$ cat config.mk
export PLATFORM = ihp-sg13g2
export DESIGN_NAME = qif_neuron_array_flat
export DESIGN_NICKNAME = d
export VERILOG_FILES = /design/src/rtl/qif_neuron_array_if.sv /design/src/rtl/qif_neuron_array.sv /design/src/flat_wrapper.sv
export SDC_FILE = /design/constraint.sdc
export NUM_CORES = 1
export LEC_CHECK = 0
export BUFFER_PORTS_ARGS = -buffer_cell sg13g2_buf_2
export CAP_MARGIN = 0
export CORE_MARGIN = 20
export CORE_UTILIZATION = 55
export DETAILED_ROUTE_END_ITERATION = 10
export PLACE_DENSITY = 0.8
export SYNTH_ARGS = -nofsm -noshare
export SYNTH_HDL_FRONTEND = slang
export SYNTH_SLANG_ARGS = --single-unit
$ cat constraint.sdc
create_clock -name clk -period 5.1 [get_ports clk]
set_clock_uncertainty 0.1 [all_clocks]
set_input_delay 0.51 -clock clk [delete_from_list [all_inputs] [get_ports clk]]
set_output_delay 0.51 -clock clk [all_outputs]
set_load 0.02 [all_outputs]
$ cat src/rtl/qif_neuron_array_if.sv
// qif_neuron_array_if: valid/ready bus between the synaptic accumulator, the QIF neuron array and the spike router
// Parameters: W (signed data width), CH_W (channel index width)
// Signals:
//   in_valid/in_ready   input sample handshake
//   in_ch, I_syn        target neuron index and signed synaptic current
//   out_valid/out_ready result handshake
//   out_ch, V_mem       neuron index and signed membrane value of the result
//   spike               neuron fired on this sample
// Modports: master drives samples and accepts results; slave is the neuron array
interface qif_neuron_array_if #(
   parameter int W    = 8,
   parameter int CH_W = 2
);
   logic                   in_valid;
   logic                   in_ready;
   logic [CH_W-1:0]        in_ch;
   logic signed [W-1:0]    I_syn;
   logic                   out_valid;
   logic                   out_ready;
   logic [CH_W-1:0]        out_ch;
   logic signed [W-1:0]    V_mem;
   logic                   spike;
   modport master (
      output in_valid, in_ch, I_syn, out_ready,
      input  in_ready, out_valid, out_ch, V_mem, spike
   );
   modport slave (
      input  in_valid, in_ch, I_syn, out_ready,
      output in_ready, out_valid, out_ch, V_mem, spike
   );
endinterface

$ cat src/rtl/qif_neuron_array.sv
// qif_neuron_array: time-multiplexed array of NUM_CH quadratic integrate-and-fire neurons on one shared datapath
// Ports:
//   clk    rising-edge clock
//   rst_n  asynchronous active-low reset, clears all neuron state and the output register
//   bus    qif_neuron_array_if slave: sample in (in_valid/in_ready/in_ch/I_syn),
//          result out (out_valid/out_ready/out_ch/V_mem/spike)
// Per sample: V' = V + (V*V >> A_SHIFT) + I_syn, with spike, reset and refractory handling.
module qif_neuron_array #(
   parameter int W       = 8,
   parameter int NUM_CH  = 4,
   parameter int A_SHIFT = 5,
   parameter int V_PEAK  = 50,
   parameter int V_RESET = -20,
   parameter int REFRAC  = 2
) (
   input logic               clk,
   input logic               rst_n,
   qif_neuron_array_if.slave bus
);
   localparam int CH_W = NUM_CH > 1 ? $clog2(NUM_CH) : 1;
   localparam int RW   = REFRAC > 0 ? $clog2(REFRAC + 1) : 1;
   localparam logic signed [2*W:0] L_MAX  = (2*W+1)'(2**(W-1) - 1);
   localparam logic signed [2*W:0] L_MIN  = (2*W+1)'(-(2**(W-1)));
   localparam logic signed [2*W:0] L_PEAK = (2*W+1)'(V_PEAK);

   logic signed [W-1:0] r_v [NUM_CH];
   logic [RW-1:0]       r_rc [NUM_CH];
   logic                r_out_valid;
   logic                r_spike;
   logic [CH_W-1:0]     r_out_ch;
   logic signed [W-1:0] r_v_mem;

   logic                w_acc, w_ch_ok, w_ref, w_fire;
   logic [CH_W-1:0]     w_idx;
   logic signed [W-1:0] w_v, w_sat, w_v_nxt, w_mem;
   logic [2*W-1:0]      w_sq;
   logic signed [2*W:0] w_sum;
   logic [RW-1:0]       w_rc, w_rc_nxt;

   // one-deep output register: a new sample may enter whenever the held result leaves
   assign bus.in_ready  = !r_out_valid || bus.out_ready;
   assign bus.out_valid = r_out_valid;
   assign bus.out_ch    = r_out_ch;
   assign bus.V_mem     = r_v_mem;
   assign bus.spike     = r_spike;

   assign w_acc   = bus.in_valid && bus.in_ready;
   assign w_ch_ok = 32'(bus.in_ch) < NUM_CH;
   // out-of-range samples are dropped; steer their read to a legal entry so nothing reads past the array
   assign w_idx   = w_ch_ok ? CH_W'(bus.in_ch) : '0;
   assign w_v     = r_v[w_idx];
   assign w_rc    = r_rc[w_idx];

   // the square of a W-bit signed value always fits 2W bits as unsigned; the sum is wide enough never to wrap
   assign w_sq  = (2*W)'(w_v) * (2*W)'(w_v);
   assign w_sum = (2*W+1)'(w_v) + $signed({1'b0, w_sq >> A_SHIFT}) + (2*W+1)'(bus.I_syn);
   assign w_sat = w_sum > L_MAX ? W'(L_MAX) : w_sum < L_MIN ? W'(L_MIN) : w_sum[W-1:0];

   // refractory wins over threshold; threshold uses the unsaturated sum
   assign w_ref    = w_rc != '0;
   assign w_fire   = !w_ref && w_sum >= L_PEAK;
   assign w_v_nxt  = (w_ref || w_fire) ? W'(V_RESET) : w_sat;
   assign w_rc_nxt = w_ref ? w_rc - 1'b1 : w_fire ? RW'(REFRAC) : '0;
   assign w_mem    = w_ref ? W'(V_RESET) : w_fire ? W'(V_PEAK) : w_sat;

   always_ff @(posedge clk or negedge rst_n) begin
      if (!rst_n) begin
         for (int k = 0; k < NUM_CH; k++) begin
            r_v[k]  <= '0;
            r_rc[k] <= '0;
         end
         r_out_valid <= 1'b0;
         r_out_ch    <= '0;
         r_v_mem     <= '0;
         r_spike     <= 1'b0;
      end else begin
         if (w_acc && w_ch_ok) begin
            r_v[w_idx]  <= w_v_nxt;
            r_rc[w_idx] <= w_rc_nxt;
            r_out_ch    <= w_idx;
            r_v_mem     <= w_mem;
            r_spike     <= w_fire;
         end
         if (bus.in_ready)
            r_out_valid <= w_acc && w_ch_ok;
      end
   end
endmodule
$ cat src/flat_wrapper.sv
// flat-port wrapper written by rule: the top's interface ports become plain ports
module qif_neuron_array_flat 
#(
   parameter int W       = 8,
   parameter int NUM_CH  = 4,
   parameter int A_SHIFT = 5,
   parameter int V_PEAK  = 50,
   parameter int V_RESET = -20,
   parameter int REFRAC  = 2
)
  (clk, rst_n, bus_in_valid, bus_in_ch, bus_I_syn, bus_out_ready, bus_in_ready, bus_out_valid, bus_out_ch, bus_V_mem, bus_spike);
  qif_neuron_array_if #(.W(W)) bus_i ();
  input logic clk;
  input logic rst_n;
  input wire logic [$bits(bus_i.in_valid)-1:0] bus_in_valid;
  input wire logic [$bits(bus_i.in_ch)-1:0] bus_in_ch;
  input wire logic [$bits(bus_i.I_syn)-1:0] bus_I_syn;
  input wire logic [$bits(bus_i.out_ready)-1:0] bus_out_ready;
  output wire logic [$bits(bus_i.in_ready)-1:0] bus_in_ready;
  output wire logic [$bits(bus_i.out_valid)-1:0] bus_out_valid;
  output wire logic [$bits(bus_i.out_ch)-1:0] bus_out_ch;
  output wire logic [$bits(bus_i.V_mem)-1:0] bus_V_mem;
  output wire logic [$bits(bus_i.spike)-1:0] bus_spike;
  assign bus_i.in_valid = bus_in_valid;
  assign bus_i.in_ch = bus_in_ch;
  assign bus_i.I_syn = bus_I_syn;
  assign bus_i.out_ready = bus_out_ready;
  assign bus_in_ready = bus_i.in_ready;
  assign bus_out_valid = bus_i.out_valid;
  assign bus_out_ch = bus_i.out_ch;
  assign bus_V_mem = bus_i.V_mem;
  assign bus_spike = bus_i.spike;
  qif_neuron_array #(.W(W), .NUM_CH(NUM_CH), .A_SHIFT(A_SHIFT), .V_PEAK(V_PEAK), .V_RESET(V_RESET), .REFRAC(REFRAC)) u_core (.clk(clk), .rst_n(rst_n), .bus(bus_i));
endmodule
==> results of run 1 <==
==> final cells by class <==
cell class	instances	share of cell area (%)
multi-input combinational	739	65.65
sequential	52	21.38
timing repair buffer	130	8.573
inverter	53	2.436
clock buffer	9	1.782
clock inverter	4	0.1827
==> registers in the layout (all words and copies together), names as in the netlist <==
| name | count |
|---|---|
| u_core.r_rc | 8 |
| u_core.bus.spike | 1 |
| u_core.bus.out_valid | 1 |
| u_core.bus.V_mem | 8 |
| u_core.bus.out_ch | 2 |
| u_core.r_v | 32 |
==> metrics by stage <==
stage / instances / utilization [%] / hold slack [ns] / instance area [sq um] / worst slack, ns
final: 987 / 58.77 / 0.1883 / 11920 / 0.2966
after global routing: 987 / 58.77 / 0.2028 / 11920 / 0.01088
after CTS: 981 / 58.48 / 0.1894 / 11860 / 0.2532
after detailed placement: 968 / 57.32 / 0.1801 / 11620 / 0.08377
after global placement: 968 / 57.32 / 0.1708 / 11620 / 0.2363
after floorplan: 932 / - / 0.1621 / 11610 / 1.175
==> worst min path at each step <==
stage                        startpoint                  end  slack, ns  cells past startpoint
floorplan                 u_core.r_v[8]        u_core.r_v[8]       0.16                      2
global placement         u_core.r_rc[2]       u_core.r_rc[2]       0.17                      2
detailed placement  u_core.bus.V_mem[4]  u_core.bus.V_mem[4]       0.18                      2
CTS                      u_core.r_rc[0]       u_core.r_rc[0]       0.19                      2
global route             u_core.r_rc[2]       u_core.r_rc[2]       0.20                      2
finish                   u_core.r_rc[0]       u_core.r_rc[0]       0.19                      2
==> kinds of logic (layout without fill, tap and decap cells) <==
kind of cell / count (synthesis) / count (layout)
multiplexers: 29 / 29
XOR/XNOR: 66 / 66
AO/OA/AOI/OAI: 253 / 253
buffers and inverters: 141 / 196
flip-flops: 52 / 52
AND/OR/NAND/NOR: 391 / 391
==> worst max-delay path: cells and delay by family <==
| kind | cells | cell delay [ns] |
|---|---|---|
| AO/OA/AOI/OAI | 8 | 1.36 |
| buffers and inverters | 5 | 0.83 |
| XOR/XNOR | 4 | 0.81 |
| multiplexers | 2 | 0.47 |
| AND/OR/NAND/NOR | 4 | 0.78 |
==> cells in the mapped netlist, types with 13 or more instances <==
cell type,n,area share (%)
sg13g2_buf_1,38,2.4
sg13g2_or2_1,15,1.2
sg13g2_a22oi_1,46,4.3
sg13g2_nand2b_1,25,2.0
sg13g2_buf_2,28,2.2
sg13g2_nand2_1,96,6.0
sg13g2_dfrbpq_1,52,22
sg13g2_xnor2_1,51,6.4
sg13g2_mux4_1,13,4.3
sg13g2_a21oi_1,52,4.1
sg13g2_nor3_1,27,2.1
sg13g2_and2_1,26,2.0
sg13g2_a21o_1,16,1.8
sg13g2_nor2_1,78,4.9
sg13g2_nand3_1,45,3.5
sg13g2_xor2_1,15,1.9
sg13g2_a221oi_1,25,3.1
sg13g2_mux2_1,16,2.5
sg13g2_o21ai_1,107,8.4
sg13g2_inv_1,52,2.4
==> routing by layer <==
metal	vias to the layer above	share of wire, %
Metal2	3179	50
Metal1	3424	-
Metal4	0	5.5
Metal5	-	0
Metal3	237	44
==> impl_results.md, run 1 <==
* Total count of max-transition violations in the final report at 0
* Slew margin rel. at 83.95%
* Synth Instances at a little over 900
* GRT busiest layer: Metal2
* Tapcells inserted at 0
* Final setup TNS at 0 ns
* Endpoint required time on the critical path at 5.05 ns
* F_max at 208.2 MHz
* Routed length per placed instance at 25.07 microns
* Capturing point of the worst reg2reg path: u_core.r_v[11]
* Congestion Overflow GR at 0
* DIE WIDTH at between 150 and 200 microns
* Slowest cell delay on critical path at 0.29 ns
* Leading cell type in the layout, fill and taps excluded: sg13g2_o21ai_1
* Hold_buf cts at 0
* Worst Max-Slew Pin Slew at ~0.40 ns
* Routed via count divided by cell count at ~7
* Initial cell density of the core at 57.26%
* Number of antenna violations at the first check in global routing at 0
* Number of clock buffers inserted by TritonCTS at 9
* Critical Path Start: bus_in_ch[0]
* Master of the slowest instance on the critical path: sg13g2_a221oi_1
* Initial DRC Count at 521
* Routed wire length at 24750 microns
* Area fraction in compound gates after synthesis at 22.48%
* Final-report hold violation count at 0
* CTS Root Buffer Type: sg13g2_buf_8
* Layout overhead on the synthesized area at 2.642%
* DRC errors left at 0
* Maximum number of pins on one net before global-route repair at 9
* Site Rows at 37
* Count of inserted antenna diode cells at 0
* Arrival time of data at the critical path endpoint at 4.75 ns
* Net count after synthesis at 946
* Ratio of cells with drive above 1 in the final layout at roughly 6.7%
* Top_reg_cell synth: sg13g2_dfrbpq_1
* Mux contribution to synthesized area at a little under 7%
* Startpoint kind of the worst setup timing path: primary input
* Die area at 34330 sq um
* Status: completed
* Via count of the first global-routing pass at 6645
* Startpoint-to-endpoint class of the critical path: primary input to flop
* Metal2 GRT Util at about 24%
* Metal4 Routed Length at 1361 microns
* Yosys warning total at 1
* Multi-input gate area in the final layout at 7822 sq um
* Area taken by flip-flops and latches at between 2000 and 3000 sq um
* TritonCTS clock tree: done
* H-Tree Depth at 3
* Register-to-register setup slack at 0.69 ns
* Crit share post-route at 94.18%
* Netlist cell types at 37
* Most used cells in the layout excluding fill and tap cells: sg13g2_o21ai_1, sg13g2_nand2_1, sg13g2_buf_1
* CP max FO at 8
* Setup crit end kind: flop
* Number of sinks driven by the clock tree at 52
* Floorplan die height at 185.3 microns
* Metal3 WL at between 10000 and 15000 microns
* Max-fanout violation count at 0
* Metal4 capacity usage during global routing at 0.2642%
* Simple-gate share of the synthesized area at 29.87%
* Parity-gate share of the synthesized area counting xor and xnor cells at around 8.3%
* Detailed-routing wirelength on Metal2 at 12430 microns
* Main combinational cell family by area after synthesis: simple AND/OR/NAND/NOR gates
* Number of vias in the routed layout at 6840
* I/O Pins at 27
* Number of buffers on the longest clock path at 2
* Mean area per synthesized cell at 12.46 sq um
* Total of max-cap violations at 0
* Final-stage net count at between 900 and 1000
* Ordered cell list for the critical path: buf_2, buf_2, mux4_1, buf_1, buf_1, nand4_1, o21ai_1, xor2_1, mux2_1, or3_1, a221oi_1, xnor2_1, xnor2_1, xnor2_1, o21ai_1, a21oi_2, or2_1, a21o_1, a21oi_1, a21oi_2, nor3_2, buf_2, a22oi_1
* Number of storage elements in the synthesis netlist at 52
* Router iterations before antenna repair at 4
* R2r startpoint: u_core.r_v[2]
* Placer Congestion at 0.5452
* Detailed placer's ending HPWL at 19790 microns
* Setup violators final at 0
* Depth of the most critical reg-to-reg path at 21
* Min Clock Period, post-route at 4.803 ns
* Later-pin clock latency in the skew report at 0.18 ns
* GRT Util Overall at 9.625%
* Total standard cell area after synthesis at 11610 sq um
* Path class of the lowest-slack min-delay path: flop to flop
* Setup repair after global routing missed its margin: false
* Fillers at 1163
* Setup bufs post-CTS at 0
* Number of port buffers at 26
* GRT Metal3 Usage at around 15%
* Capturing element of the worst setup path: u_core.r_v[11]
* Proportion of synthesized chip area in sequential cells at roughly 22%
* Clock input transition at the sequential cells of the worst setup and hold paths at 0.03 ns
* Remaining antenna violation count after routing at 0
* Post-cts sizing count at 0
* Core Area at slightly above 20000 sq um
* First-pass GRT wire length at 39680 microns
Power of run 1 is left out: the tool's default activity adds up to more than one toggle a clock period on the data nets, which glitch-free logic cannot reach.
==> inputs of run 2 (changes only) <==
--- a/config.mk
+++ b/config.mk
@@ -7,6 +7,7 @@
 export LEC_CHECK = 0
 export BUFFER_PORTS_ARGS = -buffer_cell sg13g2_buf_2
 export CAP_MARGIN = 0
+export CORE_ASPECT_RATIO = 0.5
 export CORE_MARGIN = 20
 export CORE_UTILIZATION = 55
 export DETAILED_ROUTE_END_ITERATION = 10
==> impl_results.md, run 2 (same netlist as run 1, synthesis figures left out) <==
* Number of sinks driven by the clock tree at 52 (unchanged)
* R2r startpoint: u_core.r_v[6]
* Number of port buffers at 26 (unchanged)
* Initial cell density of the core at 57.63% (+0.37 points)
* Number of buffers on the longest clock path at 2 (unchanged)
* Floorplan die height at 142.7 microns (-23%)
* Critical Path Start: bus_in_ch[0]
* Tapcells inserted at 0 (unchanged)
* Total count of max-transition violations in the final report at 0 (unchanged)
* Via count of the first global-routing pass at 6603 (-0.63%)
* Site Rows at 26 (-30%)
* CTS Root Buffer Type: sg13g2_buf_8
* Remaining antenna violation count after routing at 0 (unchanged)
* Status: completed
* Fillers at 1144 (-1.6%)
* Worst Max-Slew Pin Slew at 0.4161 ns (+0.01372 ns)
* Layout overhead on the synthesized area at 2.282%
* Leading cell type in the layout, fill and taps excluded: sg13g2_o21ai_1
* Startpoint kind of the worst setup timing path: primary input
* Hold_buf cts at 0 (unchanged)
* Startpoint-to-endpoint class of the critical path: primary input to flop
* Capturing point of the worst reg2reg path: u_core.r_v[10]
* Capturing element of the worst setup path: u_core.r_v[10]
* Path class of the lowest-slack min-delay path: flop to flop
* Later-pin clock latency in the skew report at 0.18 ns (about the same)
* Routed wire length at 24730 microns (about the same)
* Min Clock Period, post-route at 4.857 ns (+0.05324 ns)
* Slowest cell delay on critical path at 0.32 ns (+0.03 ns)
* Slew margin rel. at 83.41% (-0.55 points)
* Initial DRC Count at 485 (-6.9%)
* Number of antenna violations at the first check in global routing at 0 (unchanged)
* Detailed placer's ending HPWL at 20060 microns (+1.3%)
* DRC errors left at 0 (unchanged)
* Routed length per placed instance at 25.26 microns (+0.74%)
* Setup crit end kind: flop
* Setup bufs post-CTS at 0 (unchanged)
* I/O Pins at 27 (unchanged)
* Setup violators final at 0 (unchanged)
* Placer Congestion at 0.5315 (-2.5%)
* H-Tree Depth at 3 (unchanged)
* DIE WIDTH at 245.5 microns (+32%)
* GRT Util Overall at 9.147% (-0.48 points)
* Router iterations before antenna repair at 5 (+1)
* Final-report hold violation count at 0 (unchanged)
* Non-Filler Instances at 979 (-0.81%)
* Arrival time of data at the critical path endpoint at 4.80 ns (+0.05 ns)
* Top cell by count, worst path: sg13g2_xnor2_1
* Setup repair after global routing missed its margin: true
* Most used cells in the layout excluding fill and tap cells: sg13g2_o21ai_1, sg13g2_nand2_1, sg13g2_buf_1
* Endpoint required time on the critical path at 5.05 ns (about the same)
* F_max at 205.9 MHz (-1.1%)
* Total of max-cap violations at 0 (unchanged)
* Number of vias in the routed layout at 6851 (+0.16%)
* Max-fanout violation count at 0 (unchanged)
* Master of the slowest instance on the critical path: sg13g2_a221oi_1
* Register-to-register setup slack at 0.63 ns (-0.06 ns)
* Post-cts sizing count at 0 (unchanged)
* Congestion Overflow GR at 0 (unchanged)
* Number of cells in the design after placement at 961 (-0.72%)
* Ordered cell list for the critical path: buf_2, buf_1, mux4_1, buf_1, nor2b_2, xnor2_1, xor2_1, mux2_1, or3_1, a221oi_1, xnor2_1, xnor2_1, xnor2_1, o21ai_1, a221oi_1, nor3_2, and4_1, o21ai_1, and3_1, nor3_2, buf_1, a22oi_1
* Die area at 35030 sq um (+2.1%)
* Largest register FFs at 32 (unchanged)
* Maximum number of pins on one net before global-route repair at 9 (unchanged)
* TritonCTS clock tree: done
* Largest register by flop count: u_core.r_v
* Core Area at 20140 sq um (-0.64%)
* Ratio of cells with drive above 1 in the final layout at 6.639% (-0.048 points)
* Crit share post-route at 95.23% (+1.0 points)
* Number of clock buffers inserted by TritonCTS at 9 (unchanged)
* Final-stage net count at 991 (-0.80%)
* Depth of the most critical reg-to-reg path at 21 (unchanged)
* First-pass GRT wire length at 39410 microns (-0.69%)
* Count of inserted antenna diode cells at 0 (unchanged)
* CP max FO at 8 (unchanged)
* Routed via count divided by cell count at 6.998 (+0.98%)
* Clock input transition at the sequential cells of the worst setup and hold paths at 0.03 ns (about the same)
run 2: how the worst min path moves through the flow:
| stage | startpoint | endpoint | slack, ns | cells past startpoint |
|---|---|---|---|---|
| after floorplan | u_core.r_v[8] | u_core.r_v[8] | 0.16 | 2 |
| after global placement | u_core.r_v[31] | u_core.r_v[31] | 0.18 | 2 |
| after detailed placement | u_core.bus.V_mem[1] | u_core.bus.V_mem[1] | 0.18 | 2 |
| after CTS | u_core.bus.V_mem[1] | u_core.bus.V_mem[1] | 0.19 | 2 |
| after global routing | u_core.bus.V_mem[1] | u_core.bus.V_mem[1] | 0.20 | 2 |
| final | u_core.r_rc[2] | u_core.r_rc[2] | 0.19 | 2 |
run 2: metal layers:
metal | vias up | global-route usage (%) | wire (microns)
Metal1 | 3401 | - | -
Metal2 | 3148 | 22.33 | 12120
Metal3 | 300 | 14.49 | 10950
Metal4 | 2 | 0.9520 | 1653
Metal5 | - | 0 | 15
run 2: cell type report:
class / instances / area [sq um] / share of cell area (%)
Clock buffer: 9 / 212.3 / 1.788
Clock inverter: 4 / 21.77 / 0.1834
Inverter: 53 / 290.3 / 2.445
Sequential cell: 52 / 2547 / 21.45
Multi-Input combinational cell: 739 / 7822 / 65.88
Timing Repair Buffer: 122 / 979.8 / 8.252
run 2: metrics by stage:
step	cell area, sq um	util [%]	setup TNS, ns	hold slack [ns]	worst slack (ns)
2_1_floorplan	11610	-	0	0.1621	1.175
3_3_place_gp	11580	57.50	0	0.1751	0.2482
3_5_place_dp	11580	57.50	0	0.1792	0.1096
4_1_cts	11820	58.67	0	0.1890	0.2787
5_1_grt	11870	58.94	-0.01092	0.2015	-0.01092
6_report	11870	58.94	0	0.1899	0.2434
run 2: critical path: cells and delay by family:
family	cells	cell delay, ns
simple gates	6	1.14
compound gates	5	0.97
xor+xnor	5	0.90
buf+inv	4	0.76
mux	2	0.51
Power of run 2 is left out for the same reason.
